===== src/rtl/morse_sequencer_if.sv =====
// Control/memory-bus side of the Morse output engine: request strobe, data byte
// and the status lines reported back to the control/flags logic.
interface morse_sequencer_if;
    logic       morse_in;
    logic [7:0] data_in;
    logic       morse_out;
    logic       busy;
    logic       done;
    logic       dropped;

    modport master (
        output morse_in, data_in,
        input  morse_out, busy, done, dropped
    );

    modport slave (
        input  morse_in, data_in,
        output morse_out, busy, done, dropped
    );
endinterface


===== src/rtl/morse_sequencer.sv =====
// Morse key sequencer: encodes a latched hex nibble as a Morse character and times
// mark/space on morse_out. Define MORSE_BYTE_EN to send high then low nibble.
module morse_sequencer #(
    parameter int DOT_CYCLES = 2
) (
    input logic              clock,
    input logic              bReset,
    morse_sequencer_if.slave bus
);
    localparam int CW = $clog2(3 * DOT_CYCLES);
    localparam logic [CW-1:0] UNIT_LD = CW'(DOT_CYCLES - 1);
    localparam logic [CW-1:0] DASH_LD = CW'(3 * DOT_CYCLES - 1);

`ifdef MORSE_BYTE_EN
    localparam int DW = 8;
    typedef enum logic [2:0] {IDLE, MARK, SPACE, TAIL, CHARGAP} state_e;
`else
    localparam int DW = 4;
    typedef enum logic [1:0] {IDLE, MARK, SPACE, TAIL} state_e;
`endif

    // {length[2:0], pattern[4:0]}; pattern is MSB-first from bit 4, 1 = dash
    function automatic logic [7:0] enc(input logic [3:0] n);
        case (n)
            4'h0: enc = {3'd5, 5'b11111};
            4'h1: enc = {3'd5, 5'b01111};
            4'h2: enc = {3'd5, 5'b00111};
            4'h3: enc = {3'd5, 5'b00011};
            4'h4: enc = {3'd5, 5'b00001};
            4'h5: enc = {3'd5, 5'b00000};
            4'h6: enc = {3'd5, 5'b10000};
            4'h7: enc = {3'd5, 5'b11000};
            4'h8: enc = {3'd5, 5'b11100};
            4'h9: enc = {3'd5, 5'b11110};
            4'hA: enc = {3'd2, 5'b01000};
            4'hB: enc = {3'd4, 5'b10000};
            4'hC: enc = {3'd4, 5'b10100};
            4'hD: enc = {3'd3, 5'b10000};
            4'hE: enc = {3'd1, 5'b00000};
            default: enc = {3'd4, 5'b00100};
        endcase
    endfunction

    function automatic logic [CW-1:0] mark_ld(input logic [3:0] n, input logic [2:0] idx);
        return ((enc(n) & (8'h10 >> idx)) != 8'h00) ? DASH_LD : UNIT_LD;
    endfunction

    state_e          state_q, state_d;
    logic [CW-1:0]   cnt_q, cnt_d;
    logic [2:0]      sym_q, sym_d;
    logic [DW-1:0]   data_q, data_d;
    logic            req_q, req_d;
    logic            morse_out_q, morse_out_d;
    logic            busy_q, busy_d;
    logic            done_q, done_d;
    logic            dropped_q, dropped_d;
`ifdef MORSE_BYTE_EN
    logic            second_q, second_d;
`else
    logic            unused_hi;
    assign unused_hi = ^bus.data_in[7:4];
`endif

    logic       edge_w;
    logic [3:0] cur_nib;
    logic [3:0] start_nib;
    logic [7:0] cur_enc;
    logic       last_sym;

    always_comb begin
        edge_w = bus.morse_in & ~req_q;
`ifdef MORSE_BYTE_EN
        cur_nib   = second_q ? data_q[3:0] : data_q[7:4];
        start_nib = bus.data_in[7:4];
        second_d  = second_q;
`else
        cur_nib   = data_q;
        start_nib = bus.data_in[3:0];
`endif
        cur_enc   = enc(cur_nib);
        last_sym  = (sym_q == cur_enc[7:5] - 3'd1);

        state_d   = state_q;
        cnt_d     = cnt_q;
        sym_d     = sym_q;
        data_d    = data_q;
        req_d     = bus.morse_in;
        done_d    = 1'b0;
        dropped_d = edge_w & (state_q != IDLE);

        case (state_q)
            IDLE: begin
                if (edge_w) begin
                    data_d  = bus.data_in[DW-1:0];
                    sym_d   = 3'd0;
                    cnt_d   = mark_ld(start_nib, 3'd0);
                    state_d = MARK;
`ifdef MORSE_BYTE_EN
                    second_d = 1'b0;
`endif
                end
            end
            MARK: begin
                if (cnt_q != '0) begin
                    cnt_d = cnt_q - CW'(1);
                end else if (last_sym) begin
                    cnt_d   = DASH_LD;
`ifdef MORSE_BYTE_EN
                    state_d = second_q ? TAIL : CHARGAP;
`else
                    state_d = TAIL;
`endif
                end else begin
                    cnt_d   = UNIT_LD;
                    sym_d   = sym_q + 3'd1;
                    state_d = SPACE;
                end
            end
            SPACE: begin
                if (cnt_q != '0) begin
                    cnt_d = cnt_q - CW'(1);
                end else begin
                    cnt_d   = mark_ld(cur_nib, sym_q);
                    state_d = MARK;
                end
            end
            TAIL: begin
                if (cnt_q != '0) begin
                    cnt_d = cnt_q - CW'(1);
                end else begin
                    done_d  = 1'b1;
                    state_d = IDLE;
                end
            end
`ifdef MORSE_BYTE_EN
            CHARGAP: begin
                if (cnt_q != '0) begin
                    cnt_d = cnt_q - CW'(1);
                end else begin
                    second_d = 1'b1;
                    sym_d    = 3'd0;
                    cnt_d    = mark_ld(data_q[3:0], 3'd0);
                    state_d  = MARK;
                end
            end
`endif
            default: state_d = IDLE;
        endcase

        morse_out_d = (state_d == MARK);
        busy_d      = (state_d != IDLE);
    end

    // req_q resets high so a request already asserted at reset release never starts
    always_ff @(posedge clock) begin
        if (bReset) begin
            state_q     <= IDLE;
            cnt_q       <= '0;
            sym_q       <= '0;
            data_q      <= '0;
            req_q       <= 1'b1;
            morse_out_q <= 1'b0;
            busy_q      <= 1'b0;
            done_q      <= 1'b0;
            dropped_q   <= 1'b0;
`ifdef MORSE_BYTE_EN
            second_q    <= 1'b0;
`endif
        end else begin
            state_q     <= state_d;
            cnt_q       <= cnt_d;
            sym_q       <= sym_d;
            data_q      <= data_d;
            req_q       <= req_d;
            morse_out_q <= morse_out_d;
            busy_q      <= busy_d;
            done_q      <= done_d;
            dropped_q   <= dropped_d;
`ifdef MORSE_BYTE_EN
            second_q    <= second_d;
`endif
        end
    end

    assign bus.morse_out = morse_out_q;
    assign bus.busy      = busy_q;
    assign bus.done      = done_q;
    assign bus.dropped   = dropped_q;
endmodule


===== src/flat_wrapper.sv =====
// flat-port wrapper written by rule: the top's interface ports become plain ports
module morse_sequencer_flat 
#(
    parameter int DOT_CYCLES = 2
)
  (clock, bReset, bus_morse_in, bus_data_in, bus_morse_out, bus_busy, bus_done, bus_dropped);
  morse_sequencer_if bus_i ();
  input logic clock;
  input logic bReset;
  input wire logic [$bits(bus_i.morse_in)-1:0] bus_morse_in;
  input wire logic [$bits(bus_i.data_in)-1:0] bus_data_in;
  output wire logic [$bits(bus_i.morse_out)-1:0] bus_morse_out;
  output wire logic [$bits(bus_i.busy)-1:0] bus_busy;
  output wire logic [$bits(bus_i.done)-1:0] bus_done;
  output wire logic [$bits(bus_i.dropped)-1:0] bus_dropped;
  assign bus_i.morse_in = bus_morse_in;
  assign bus_i.data_in = bus_data_in;
  assign bus_morse_out = bus_i.morse_out;
  assign bus_busy = bus_i.busy;
  assign bus_done = bus_i.done;
  assign bus_dropped = bus_i.dropped;
  morse_sequencer #(.DOT_CYCLES(DOT_CYCLES)) u_core (.clock(clock), .bReset(bReset), .bus(bus_i));
endmodule

===== config.mk =====
export PLATFORM = ihp-sg13g2
export DESIGN_NAME = morse_sequencer_flat
export DESIGN_NICKNAME = d
export VERILOG_FILES = /design/src/rtl/morse_sequencer_if.sv /design/src/rtl/morse_sequencer.sv /design/src/flat_wrapper.sv
export SDC_FILE = /design/constraint.sdc
export NUM_CORES = 1
export LEC_CHECK = 0
export BUFFER_PORTS_ARGS = -buffer_cell sg13g2_buf_2
export CAP_MARGIN = 40
export CORE_AREA = 18 18 82 85
export DETAILED_ROUTE_END_ITERATION = 16
export DIE_AREA = 0 0 100 103
export GPL_TIMING_DRIVEN = 0
export PLACE_DENSITY = 0.85
export SYNTH_ARGS = -nofsm -noshare
export SYNTH_HDL_FRONTEND = slang
export SYNTH_SLANG_ARGS = --single-unit

===== constraint.sdc =====
create_clock -name clock -period 3.2 [get_ports clock]
set_clock_uncertainty 0.1 [all_clocks]
set_input_delay 0.16 -clock clock [delete_from_list [all_inputs] [get_ports clock]]
set_output_delay 0.16 -clock clock [all_outputs]
set_load 0.03 [all_outputs]

### After elaboration in Yosys (flattened, before gate mapping)

Memories as Yosys holds them, arrays and structs flattened. A register that Yosys moved wholly into a read port is not among the register bits.
Cells that the tools add are included.

| storage, ports and cells | value |
|---|---|
| bits in registers | 17 |
| ROM bits | 384 |
| input port bits | 11 |
| word-level logic and storage cells | 67 |
| memories | 3 |

| cells by class | value |
|---|---|
| add/subtract/negate cells | 3 |
| equal/unequal tests | 9 |
| shift-type cells | 1 |
| muxes and demuxes | 27 |
| bitwise gates (word level) | 5 |
| reductions and logical operators | 10 |

Memory list:

| name | depth | width | rd ports | clocked after memory_dff | wr ports | line | text |
|---|---|---|---|---|---|---|---|
| (name not given) | 16 | 8 | 1 | 1 | 0 | morse_sequencer.sv:24 | `case (n)` |
| (name not given) | 16 | 8 | 1 | 0 | 0 | morse_sequencer.sv:24 |  |
| (name not given) | 16 | 8 | 1 | 1 | 0 | morse_sequencer.sv:24 |  |

Operator list:

| operator | number |
|---|---|
| 2-to-1 mux 3 bit | 10 |
| 2-to-1 mux 4 bit | 4 |
| 2-to-1 mux 8 bit | 2 |
| one-hot mux 3 bit (4 select lines) | 1 |
| 2-to-1 mux 5 bit | 2 |
| bitwise AND 8 bit | 1 |
| 2-to-1 mux 2 bit | 4 |
| one-hot mux 2 bit (4 select lines) | 1 |
| nonzero test 8 bit | 1 |
| >> shifter 5 x 3 -> 8 bit (first input constant) | 1 |
| one-hot mux 3 bit (2 select lines) | 1 |
| nonzero test 2 bit | 3 |
| subtractor 3 x 1 -> 3 bit (second input constant) | 2 |
| equality test 2 x 1 -> 1 bit (second input constant) | 2 |
| equality test 2 bit (second input constant) | 2 |
| inequality test 2 x 1 -> 1 bit (second input constant) | 2 |
| inequality test 2 bit (second input constant) | 2 |
| AND reduction 2 bit | 2 |
| AND reduction 4 bit | 1 |
| adder 3 x 1 -> 3 bit (second input constant) | 1 |
| equality test 3 bit | 1 |
| nonzero test 3 bit | 1 |
| bitwise AND 1 bit | 2 |
| logical NOT 2 bit | 1 |
| other kinds (3) | 5 |

### Depth between registers and ports, before layout

Gate-level depths: netlist of the first run.

| logic depth | value |
|---|---|
| depth after elaboration | 8 |
| mapped depth | 8 |
| depth with buffers taken out | 6 |

### Worst setup path after synthesis of the first run

Ideal clock, no wire load.

| timing | value |
|---|---|
| path type | reg-to-reg |
| start | reg u_core.sym_q[2] |
| end | reg u_core.sym_q[1] |
| library setup time | 125 ps |
| arrival time | 948 ps |
| path slack | 2027 ps |
| stages on the path, launching flop included | 7 |
| buffers on the path | 0 |
| period minus slack after synthesis | 1173 ps |
| cell sequence | dfrbpq_1 > xnor2_1 > nor2b_1 > a221oi_1 > nand3_1 > or2_1 > a21oi_2 |

| on the way | value |
|---|---|
| cells in the longest elaborated chain, start to end | 3 |

Ends and longest elaborated chain:

| what | line | text |
|---|---|---|
| from (decl) | morse_sequencer.sv:50 | `logic [2:0] sym_q, sym_d;` |
| from (signal assigned) | morse_sequencer.sv:172 | `sym_q <= sym_d;` |
| equality test 3 bit | morse_sequencer.sv:81 | `last_sym = (sym_q == cur_enc[7:5] - 3'd1);` |
| inequality test 2 bit (no line) | -- |  |
| AND reduction 4 bit (no line) | -- |  |

Every way passes these cells.
A chain may end at the register's enable or synchronous reset.

### Worst setup path in the final report of the first run

| timing | value |
|---|---|
| start | reg u_core.state_q[1] |
| end | reg, netlist name u_core.cur_enc[6] |

| on the way | value |
|---|---|
| cells in the longest elaborated chain, start to end | 4 |

Ends and longest elaborated chain:

| what | line | text |
|---|---|---|
| from (decl) | morse_sequencer.sv:48 | `state_e state_q, state_d;` |
| from (signal assigned) | morse_sequencer.sv:170 | `state_q <= state_d;` |
| logical NOT 2 bit | morse_sequencer.sv:91 | `case (state_q)` |
| AND reduction 2 bit (no line) | -- |  |
| 2-to-1 mux 4 bit (no line) (2 in series) | -- |  |

Every way passes these cells.

==> implementation parameters, run 1 <==
Parameter                              Value

Detailed routing
  Total detailed-routing wirelength ... 3.82 mm
  Via Count ... 1123
  Drt drc ... 0
  Number of iterations in the first detailed-routing pass ... 4
  Number of antenna-violating nets in the routed design ... 0
  Wirelength per Cell ... 19.3 um
  First DRT Iteration DRCs ... 121
  Via density ... 5.67

Global route
  Total routing resource utilization after global routing ... 0.0575
  Wire length of the first global-routing pass ... 6.49 mm
  Number of antenna violations at the first check in global routing ... 0
  Sum of overflow across all layers after global routing ... 0
  Pin count of the biggest net entering global routing ... 9
  Vias in the first global route ... 1106

Finish
  Net count reported at finish ... 208
  Area growth from synthesis to layout ... 15.0%
  Count of non-filler cells in the finished layout ... 198
  Total inserted antenna cells ... 0
  Final design instance area without fill ... 2830 um^2
  Share of layout cells above drive strength 1 ... 0.136

Timing
  Max-Slew Margin vs Limit ... 0.865
  Total setup violations reported at the end of the flow ... 0
  Pins over their fanout limit ... 0
  Transition at the pin with the smallest max-transition slack ... 0.338 ns
  Final worst path period share ... 0.504
  Final hold violation count ... 0
  Clock period minus worst slack ... 1.61 ns
  RSZ-0062 raised after global routing ... no
  Peak clock frequency supported by timing ... 0.621 GHz
  Fin. max-slew vios ... 0
  Final TNS setup ... 0 ns

Placed design
  Port buffer count ... 9
  Final estimated routing congestion in global placement ... 0.436
  Placed Cells incl. Taps ... 189
  Detailed placer's ending HPWL ... 2.87 mm
  Placed standard-cell area ... 2750 um^2

Job
  Max cap viols ... 0

Worst setup path
  Worst Setup Path Type ... flop to flop
  Endpoint type of the worst setup path ... flop
  Arrival time of the worst setup path ... 1.59 ns
  Crit Path Max Fanout ... 8
  Required time at the endpoint of the critical path ... 3.18 ns
  CP Launch Type ... flop

Floorplanning
  Inserted tap cell count ... 0
  I/O pins ... 15
  Die H ... 103 um
  Die Area ... 10300 um^2
  Site row count ... 17
  Initial standard-cell utilization of the core ... 0.604
  Chip width ... 100 um
  Core Area ... 4070 um^2

Synth
  Synthesis warning total ... 1
  Mapped Cells ... 151
  Main flop type after synthesis ... dfrbpq_1
  Sequential share of the synthesized area ... 0.498
  Syn_area_per_cell ... 16.3 um^2
  Synthesized flop and latch total ... 25
  Number of distinct library cells after synthesis ... 35
  Post-synthesis instance area ... 2460 um^2

Clock tree
  Latest clock arrival within the worst-skew pair ... 0.21 ns
  H-tree depth ... 2
  Clock-pin slew on the worst setup and hold paths ... 0.08 ns
  Number of CTS-inserted buffers ... 5
  CTS Sinks ... 25
  Clock tree from TritonCTS ... built
  Count of cells resized by post-cts repair ... 0
  Clock root buffer ... buf_2
  Max Root-Sink Buffers ... 2

Power and ir drop
  Final Total Pwr ... 0.589 mW
  IR drop worst, VDD ... 1760 uV
  Pwr Density ... 208 nW/um^2
  P_leak ... 90.3 nW

Worst hold path
  Kind of path behind the tightest hold check ... input port to flop

Status
  Run status ... finished clean
cell type report:
class | count | area (um^2)
Clock buffer | 5 | 45.4
Tie cell | 25 | 181
Timing Repair Buffer | 15 | 134
Clock inverter | 3 | 16.3
Sequential cell | 25 | 1220
Inverter | 9 | 49.0
Buffer | 5 | 63.5
Fill cell | 198 | 1240
Multi-Input combinational cell | 111 | 1120
Yosys cell counts (2+ instances only):
cell | instances | area (um^2)
dfrbpq_1 | 25 | 1220
a21oi_1 | 17 | 154
o21ai_1 | 12 | 109
inv_1 | 9 | 49.0
nor2_1 | 9 | 65.3
nand2_1 | 8 | 58.1
nand3_1 | 8 | 72.6
nand2b_1 | 7 | 63.5
nor2b_1 | 6 | 54.4
nor3_1 | 5 | 45.4
or2_1 | 5 | 45.4
a221oi_1 | 4 | 58.1
nand3b_1 | 4 | 50.8
a21oi_2 | 3 | 43.5
and2_1 | 3 | 27.2
a21o_1 | 2 | 25.4
a22oi_1 | 2 | 21.7
buf_2 | 2 | 18.1
mux2_1 | 2 | 36.3
nor2_2 | 2 | 21.8
or3_1 | 2 | 25.4
cells by family after synthesis:
logic type | count (synthesis) | share of synthesized area
XOR/XNOR | 2 | 0.0118
multiplexers | 3 | 0.0229
AND/OR/NAND/NOR | 66 | 0.251
flip-flops | 25 | 0.498
AO/OA/AOI/OAI | 40 | 0.167
other | 1 | 0.00295
buffers and inverters | 14 | 0.0457
per-layer routing:
metal	GRT usage	wire [um]	share of wire
Metal5	0	0	0
Metal4	0	105	0.027
Metal3	0.0744	1350	0.35
Metal2	0.164	2370	0.62
cell usage in the layout, fill, tap and decap left out, types with 4 or more instances in the layout:
master / instances
a21oi_1: 17
nor2b_1: 6
a221oi_1: 4
nand2b_1: 7
or2_1: 5
tiehi: 25
nand2_1: 8
buf_2: 16
nand3b_1: 4
dfrbpq_1: 25
buf_1: 6
inv_1: 12
nor3_1: 5
nor2_1: 9
nand3_1: 8
o21ai_1: 12
state kept, by name, indices dropped and copies added (netlist names):
signal / flops
u_core.state_q: 2
u_core.req_q: 1
u_core.cnt_q: 3
u_core.cur_enc: 8
u_core.bus.done: 1
u_core.cur_nib: 4
u_core.bus.busy: 1
u_core.bus.dropped: 1
u_core.sym_q: 3
u_core.bus.morse_out: 1
worst max-delay path, stage by stage (launching register included):
cell	delay [ns]
dfrbpq_1	0.27
nor2_2	0.11
buf_1	0.19
nand3_1	0.14
a21oi_2	0.11
buf_8	0.10
buf_1	0.14
nor2b_1	0.16
nand2b_1	0.08
a21oi_1	0.08
per-stage QoR:
stage	setup slack [ns]	hold slack, ns	utilization
2_1_floorplan	2.03	0.169	-
3_5_place_dp	1.64	0.208	0.676
5_1_grt	1.43	0.0242	0.695
6_report	1.59	0.0360	0.695
3_3_place_gp	1.91	0.226	0.667
4_1_cts	1.59	0.0373	0.695
path summary, 6_finish.rpt:
path / slack (ns) / endpoint / depth (start not counted) / startpoint
min reg2reg: 0.26 / u_core.cnt_q[1] / 2 / u_core.cnt_q[1]
min: 0.04 / u_core.req_q / 2 / bus_morse_in
max: 1.59 / u_core.cur_enc[6] / 9 / u_core.state_q[1]
max reg2reg: 1.59 / u_core.cur_enc[6] / 9 / u_core.state_q[1]
power by group:
group | switching, mW | internal [mW] | total [mW]
sequential | 0.00657 | 0.424 | 0.431
clock | 0.0647 | 0.0342 | 0.0990
combinational | 0.0355 | 0.0239 | 0.0594
total | 0.107 | 0.483 | 0.589
repair_timing:
action / in CTS / in global routing
hold buffers: 1 / 0
setup buffers: 0 / 0
endpoints found under the hold margin: 1 / 0
Note: power is estimated with default switching activity, not from simulation.
==> run 2, diff against run 1 <==
Settings changed: CORE_AREA 18 18 82 85 to 18 18 88 91, DIE_AREA 0 0 100 103 to 0 0 106 109, PLACE_DENSITY 0.85 to 0.75.
Clock period 3.2 ns to 1.4 ns, I/O delays scaled along.
==> implementation parameters, run 2 (synthesis gave the netlist of run 1 again) <==
Parameter                              Value

Power and ir drop
  Final Total Pwr ... 1.44 mW
  Psw ... 0.258 mW
  IR drop worst, VDD ... 3000 uV
  Portion of total power attributed to combinational logic ... 0.106
  Clock power frac ... 0.205
  Switching share of power ... 0.179
  Share of total power in sequential cells ... 0.689
  P_leak ... 138 nW
  Pwr Density ... 485 nW/um^2
  P_int ... 1.18 mW

Worst setup path
  CP Launch Type ... flop
  Required time at the endpoint of the critical path ... 1.36 ns
  Beginning of the worst register-to-register path ... u_core.state_q[1]
  Critical-path cell list ... or2_1, buf_2, o21ai_1, a21oi_2, buf_4, buf_4, mux2_1, a22oi_1
  Endpoint type of the worst setup path ... flop
  Crit Path Max Fanout ... 8
  Worst Setup Path Type ... flop to flop
  Delay of the slowest critical-path stage ... 0.22 ns
  Critical path launch point ... u_core.state_q[1]
  Arrival time of the worst setup path ... 1.30 ns
  Cell with the biggest individual delay on the critical path ... dfrbpq_2
  Most Frequent Cell on Critical Path ... buf_4

Timing
  Total setup violations reported at the end of the flow ... 0
  Final worst path period share ... 0.953
  Fin. max-slew vios ... 0
  Pins over their fanout limit ... 0
  Final hold violation count ... 1
  Worst Hold Margin ... -0.00222 ns
  Final TNS setup ... 0 ns
  Clock period minus worst slack ... 1.33 ns
  Transition at the pin with the smallest max-transition slack ... 0.210 ns
  Max-Slew Margin vs Limit ... 0.916
  Peak clock frequency supported by timing ... 0.749 GHz

Detailed routing
  Number of antenna-violating nets in the routed design ... 0
  Via density ... 5.93
  Total detailed-routing wirelength ... 4.03 mm
  Metal3 wirelength from detailed routing ... 1.42 mm
  Number of iterations in the first detailed-routing pass ... 4
  First DRT Iteration DRCs ... 53
  Drt drc ... 0
  Wirelength per Cell ... 19.8 um
  Routed length on Metal2 ... 2.42 mm
  Metal4 WL post-DR ... 190 um
  Via Count ... 1210

Job
  Max cap viols ... 0

Clock tree
  Latest clock arrival within the worst-skew pair ... 0.20 ns
  Max Root-Sink Buffers ... 2
  Clock tree from TritonCTS ... built
  H-tree depth ... 2
  Number of CTS-inserted buffers ... 5
  CTS Sinks ... 25
  Clock root buffer ... buf_4
  Clock-pin slew on the worst setup and hold paths ... 0.05 ns

Floorplanning
  Chip width ... 106 um
  Die H ... 109 um
  Core Area ... 5000 um^2
  Inserted tap cell count ... 0
  Initial standard-cell utilization of the core ... 0.492
  Site row count ... 19
  Die Area ... 11600 um^2
  I/O pins ... 15

Global route
  Total routing resource utilization after global routing ... 0.0531
  Sum of overflow across all layers after global routing ... 0
  Number of antenna violations at the first check in global routing ... 0
  Wire length of the first global-routing pass ... 6.83 mm
  Vias in the first global route ... 1145
  Pin count of the biggest net entering global routing ... 9

Finish
  Commonest cells after routing, fill and taps aside ... tiehi (25), dfrbpq_1 (23), a21oi_1 (16)
  Net count reported at finish ... 214
  Area growth from synthesis to layout ... 20.7%
  Share of layout cells above drive strength 1 ... 0.181
  Total inserted antenna cells ... 0
  Max FFs per register ... 8
  Leading cell type in the layout, fill and taps excluded ... tiehi

Worst hold path
  Kind of path behind the tightest hold check ... input port to flop
  Hold_sp ... bus_morse_in

Placed design
  Final estimated routing congestion in global placement ... 0.438
  Port buffer count ... 9
  Detailed placer's ending HPWL ... 3.02 mm

Status
  Failing checks ... negative hold slack
  Run status ... finished, violations left
run 2: cell types whose count changed in the layout (fill, tap and decap cells not counted), moves of 2 or more:
cell      delta
buf_1        +2
buf_2        -5
nor2b_2      +2
nor2b_1      -2
buf_4        +7
dfrbpq_1     -2
dfrbpq_2     +2
run 2: power groups by stage:
stage | combinational (mW) | clock (mW) | sequential, mW
6_report | 0.153 | 0.296 | 0.992
5_1_grt | 0.168 | 0.339 | 0.992
4_1_cts | 0.139 | 0.305 | 0.992
3_5_place_dp | 0.131 | 0 | 1.00
3_3_place_gp | 0.122 | 0 | 1.00
2_1_floorplan | 0.0934 | 0 | 1.00
run 2: final cells by class:
type	instances	area, um^2
Fill cell	285	2030
Sequential cell	25	1230
Multi-Input combinational cell	111	1140
Timing Repair Buffer	21	218
Tie cell	25	181
Clock buffer	5	72.6
Buffer	5	63.5
Inverter	9	49.0
Clock inverter	3	16.3
run 2: worst paths after layout:
path	endpoint	slack, ns	cells past startpoint
worst max-delay path	u_core.cur_enc[2]	0.07	8
worst min-delay path	u_core.bus.dropped	-0.002	3
worst max register to register	u_core.cur_enc[2]	0.07	8
worst min register to register	u_core.state_q[0]	0.25	3
run 2: timing repair:
item,in CTS,in global routing
hold buffers,2,0
resized for setup,8,6
endpoints found under the setup margin,7,9
pin swaps,0,4
setup buffers,0,5
endpoints found under the hold margin,3,0
run 2: worst max-delay path, delay by kind of cell (launching register included):
kind | cells | cell delay (ns)
buf+inv | 3 | 0.35
flops | 1 | 0.22
compound gates | 3 | 0.29
simple gates | 1 | 0.09
mux | 1 | 0.16
run 2: stage by stage:
step                      hold slack, ns  cells  worst slack (ns)  area [um^2]  utilization
after global routing             0.00608    204          -0.00155         2970        0.594
after global placement             0.160    184            0.0999         2720        0.543
after floorplan                   0.0788    175             0.227         2630            -
after detailed placement           0.116    189            -0.163         2750        0.551
final                           -0.00222    204            0.0651         2970        0.594
after CTS                         0.0459    199           0.00369         2900        0.580
run 2: per-layer routing:
metal / vias up / track usage / share of wire
Metal5: - / 0 / 0
Metal4: 0 / 0.00163 / 0.047
Metal3: 47 / 0.0660 / 0.35
Metal2: 537 / 0.154 / 0.60
Metal1: 626 / - / -
==> run 3, diff against run 2 <==
Settings changed: CORE_AREA 18 18 88 91 to 25 25 92 95, DIE_AREA 0 0 106 109 to 0 0 117 120, PLACE_DENSITY 0.75 to 0.78.
Clock period 1.4 ns to 1.5 ns, I/O delays scaled along.
==> implementation parameters, run 3 (synthesis gave the netlist of run 1 again) <==
Parameter                              Value

Worst setup path
  Cell with the biggest individual delay on the critical path ... dfrbpq_2
  Most Frequent Cell on Critical Path ... buf_4
  Critical-path cell list ... nor2_2, buf_4, nand3_1, a21oi_2, buf_4, buf_2, mux2_1, a22oi_1
  Number of buffers and inverters on the critical path ... 3
  Crit Path Max Fanout ... 8
  Worst Setup Path Type ... flop to flop
  Arrival time of the worst setup path ... 1.35 ns
  Endpoint type of the worst setup path ... flop
  Delay of the slowest critical-path stage ... 0.24 ns
  Cell class contributing the biggest share of worst-path delay ... buffers and inverters
  Required time at the endpoint of the critical path ... 1.47 ns
  CP Launch Type ... flop

Floorplanning
  Initial standard-cell utilization of the core ... 0.546
  Site row count ... 18
  I/O pins ... 15
  Inserted tap cell count ... 0
  Core Area ... 4510 um^2
  Die Area ... 14000 um^2
  Die H ... 120 um
  Chip width ... 117 um

Timing
  Transition at the pin with the smallest max-transition slack ... 0.348 ns
  RSZ-0062 raised after global routing ... no
  Peak clock frequency supported by timing ... 0.725 GHz
  Pins over their fanout limit ... 0
  Final worst path period share ... 0.919
  Total setup violations reported at the end of the flow ... 0
  Final setup slack of the worst path ... 0.121 ns
  Final hold violation count ... 0
  Clock period minus worst slack ... 1.38 ns
  Final TNS setup ... 0 ns
  Fin. max-slew vios ... 0
  Max-Slew Margin vs Limit ... 0.861

Clock tree
  Latest clock arrival within the worst-skew pair ... 0.20 ns
  H-tree depth ... 2
  Clock-pin slew on the worst setup and hold paths ... 0.08 ns
  Clock tree from TritonCTS ... built
  Clock root buffer ... buf_2
  CTS Sinks ... 25
  Number of CTS-inserted buffers ... 5
  Max Root-Sink Buffers ... 2

Finish
  Net count reported at finish ... 211
  Max FFs per register ... 8
  Share of layout cells above drive strength 1 ... 0.169
  Commonest cells after routing, fill and taps aside ... tiehi (25), dfrbpq_1 (23), buf_2 (18)
  Leading cell type in the layout, fill and taps excluded ... tiehi
  Area growth from synthesis to layout ... 17.3%
  Total inserted antenna cells ... 0
  Number of filler cells placed in the layout ... 228

Placed design
  Final estimated routing congestion in global placement ... 0.473
  Port buffer count ... 9
  Detailed placer's ending HPWL ... 2.97 mm
  Worst setup timing slack at the placement stage ... -0.0460 ns

Detailed routing
  Number of antenna-violating nets in the routed design ... 0
  Via density ... 5.73
  Wirelength per Cell ... 20.0 um
  Total detailed-routing wirelength ... 4.02 mm
  Via Count ... 1152
  First DRT Iteration DRCs ... 70
  Number of iterations in the first detailed-routing pass ... 4
  Drt drc ... 0

Power and ir drop
  Pwr Density ... 437 nW/um^2
  Clock power frac ... 0.166
  Psw ... 0.227 mW
  Portion of total power attributed to combinational logic ... 0.104
  Switching share of power ... 0.180
  IR drop worst, VDD ... 3280 uV
  P_leak ... 117 nW
  Share of total power in sequential cells ... 0.729
  P_int ... 1.03 mW

Job
  Max cap viols ... 0

Global route
  Pin count of the biggest net entering global routing ... 9
  Vias in the first global route ... 1091
  Sum of overflow across all layers after global routing ... 0
  Number of antenna violations at the first check in global routing ... 0
  Wire length of the first global-routing pass ... 6.76 mm
  Total routing resource utilization after global routing ... 0.0425

Worst hold path
  Kind of path behind the tightest hold check ... input port to flop

Status
  Run status ... finished clean
-- run 3: layer usage --
| layer | vias up | wire (um) | global-route usage |
|---|---|---|---|
| Metal1 | 617 | - | - |
| Metal2 | 502 | 2420 | 0.124 |
| Metal3 | 33 | 1460 | 0.0540 |
| Metal4 | 0 | 132 | 0.00171 |
| Metal5 | - | 0 | 0 |
-- run 3: power groups by stage --
stage | logic [mW] | clock network (mW) | registers, mW
5_1_grt | 0.149 | 0.246 | 0.919
4_1_cts | 0.125 | 0.222 | 0.919
3_3_place_gp | 0.113 | 0 | 0.937
3_5_place_dp | 0.121 | 0 | 0.938
6_report | 0.132 | 0.210 | 0.920
2_1_floorplan | 0.0872 | 0 | 0.938
-- run 3: final cells by class --
class | count | area [um^2] | share of cell area
sequential | 25 | 1230 | 0.426
timing repair buffer | 18 | 176 | 0.0610
multi-input combinational | 111 | 1120 | 0.390
clock buffer | 5 | 45.4 | 0.0157
clock inverter | 3 | 16.3 | 0.00566
tie | 25 | 181 | 0.0629
inverter | 9 | 49.0 | 0.0170
buffer | 5 | 63.5 | 0.0220
-- run 3: final timing paths --
path,start,to,slack [ns],depth (start not counted)
min reg2reg,u_core.cnt_q[1],u_core.cnt_q[1],0.25,2
max,u_core.state_q[0],u_core.cur_enc[2],0.12,8
min,bus_data_in[0],u_core.cur_nib[0],0.07,3
max reg2reg,u_core.state_q[0],u_core.cur_enc[2],0.12,8
-- run 3: repair_timing --
| action | CTS | global route |
|---|---|---|
| setup buffers | 0 | 2 |
| hold buffers | 2 | 0 |
| hold endpoints to repair | 3 | 0 |
| setup endpoints to repair | 4 | 6 |
| pin swaps | 0 | 0 |
| gates resized for setup | 3 | 5 |
| cloned | 0 | 0 |
-- run 3: stage by stage --
stage | util | area (um^2) | hold WS, ns | instances | power [mW]
after floorplan | - | 2630 | 0.0838 | 175 | 1.03
after global routing | 0.640 | 2880 | 0.0568 | 201 | 1.31
after CTS | 0.633 | 2850 | 0.0397 | 199 | 1.27
final | 0.640 | 2880 | 0.0715 | 201 | 1.26
after global placement | 0.603 | 2720 | 0.165 | 184 | 1.05
after detailed placement | 0.611 | 2750 | 0.127 | 189 | 1.06
-- run 3: worst min-delay path, stage by stage --
cell and delay (ns):
buf_2 0.07, nand3_1 0.05, a21oi_2 0.12
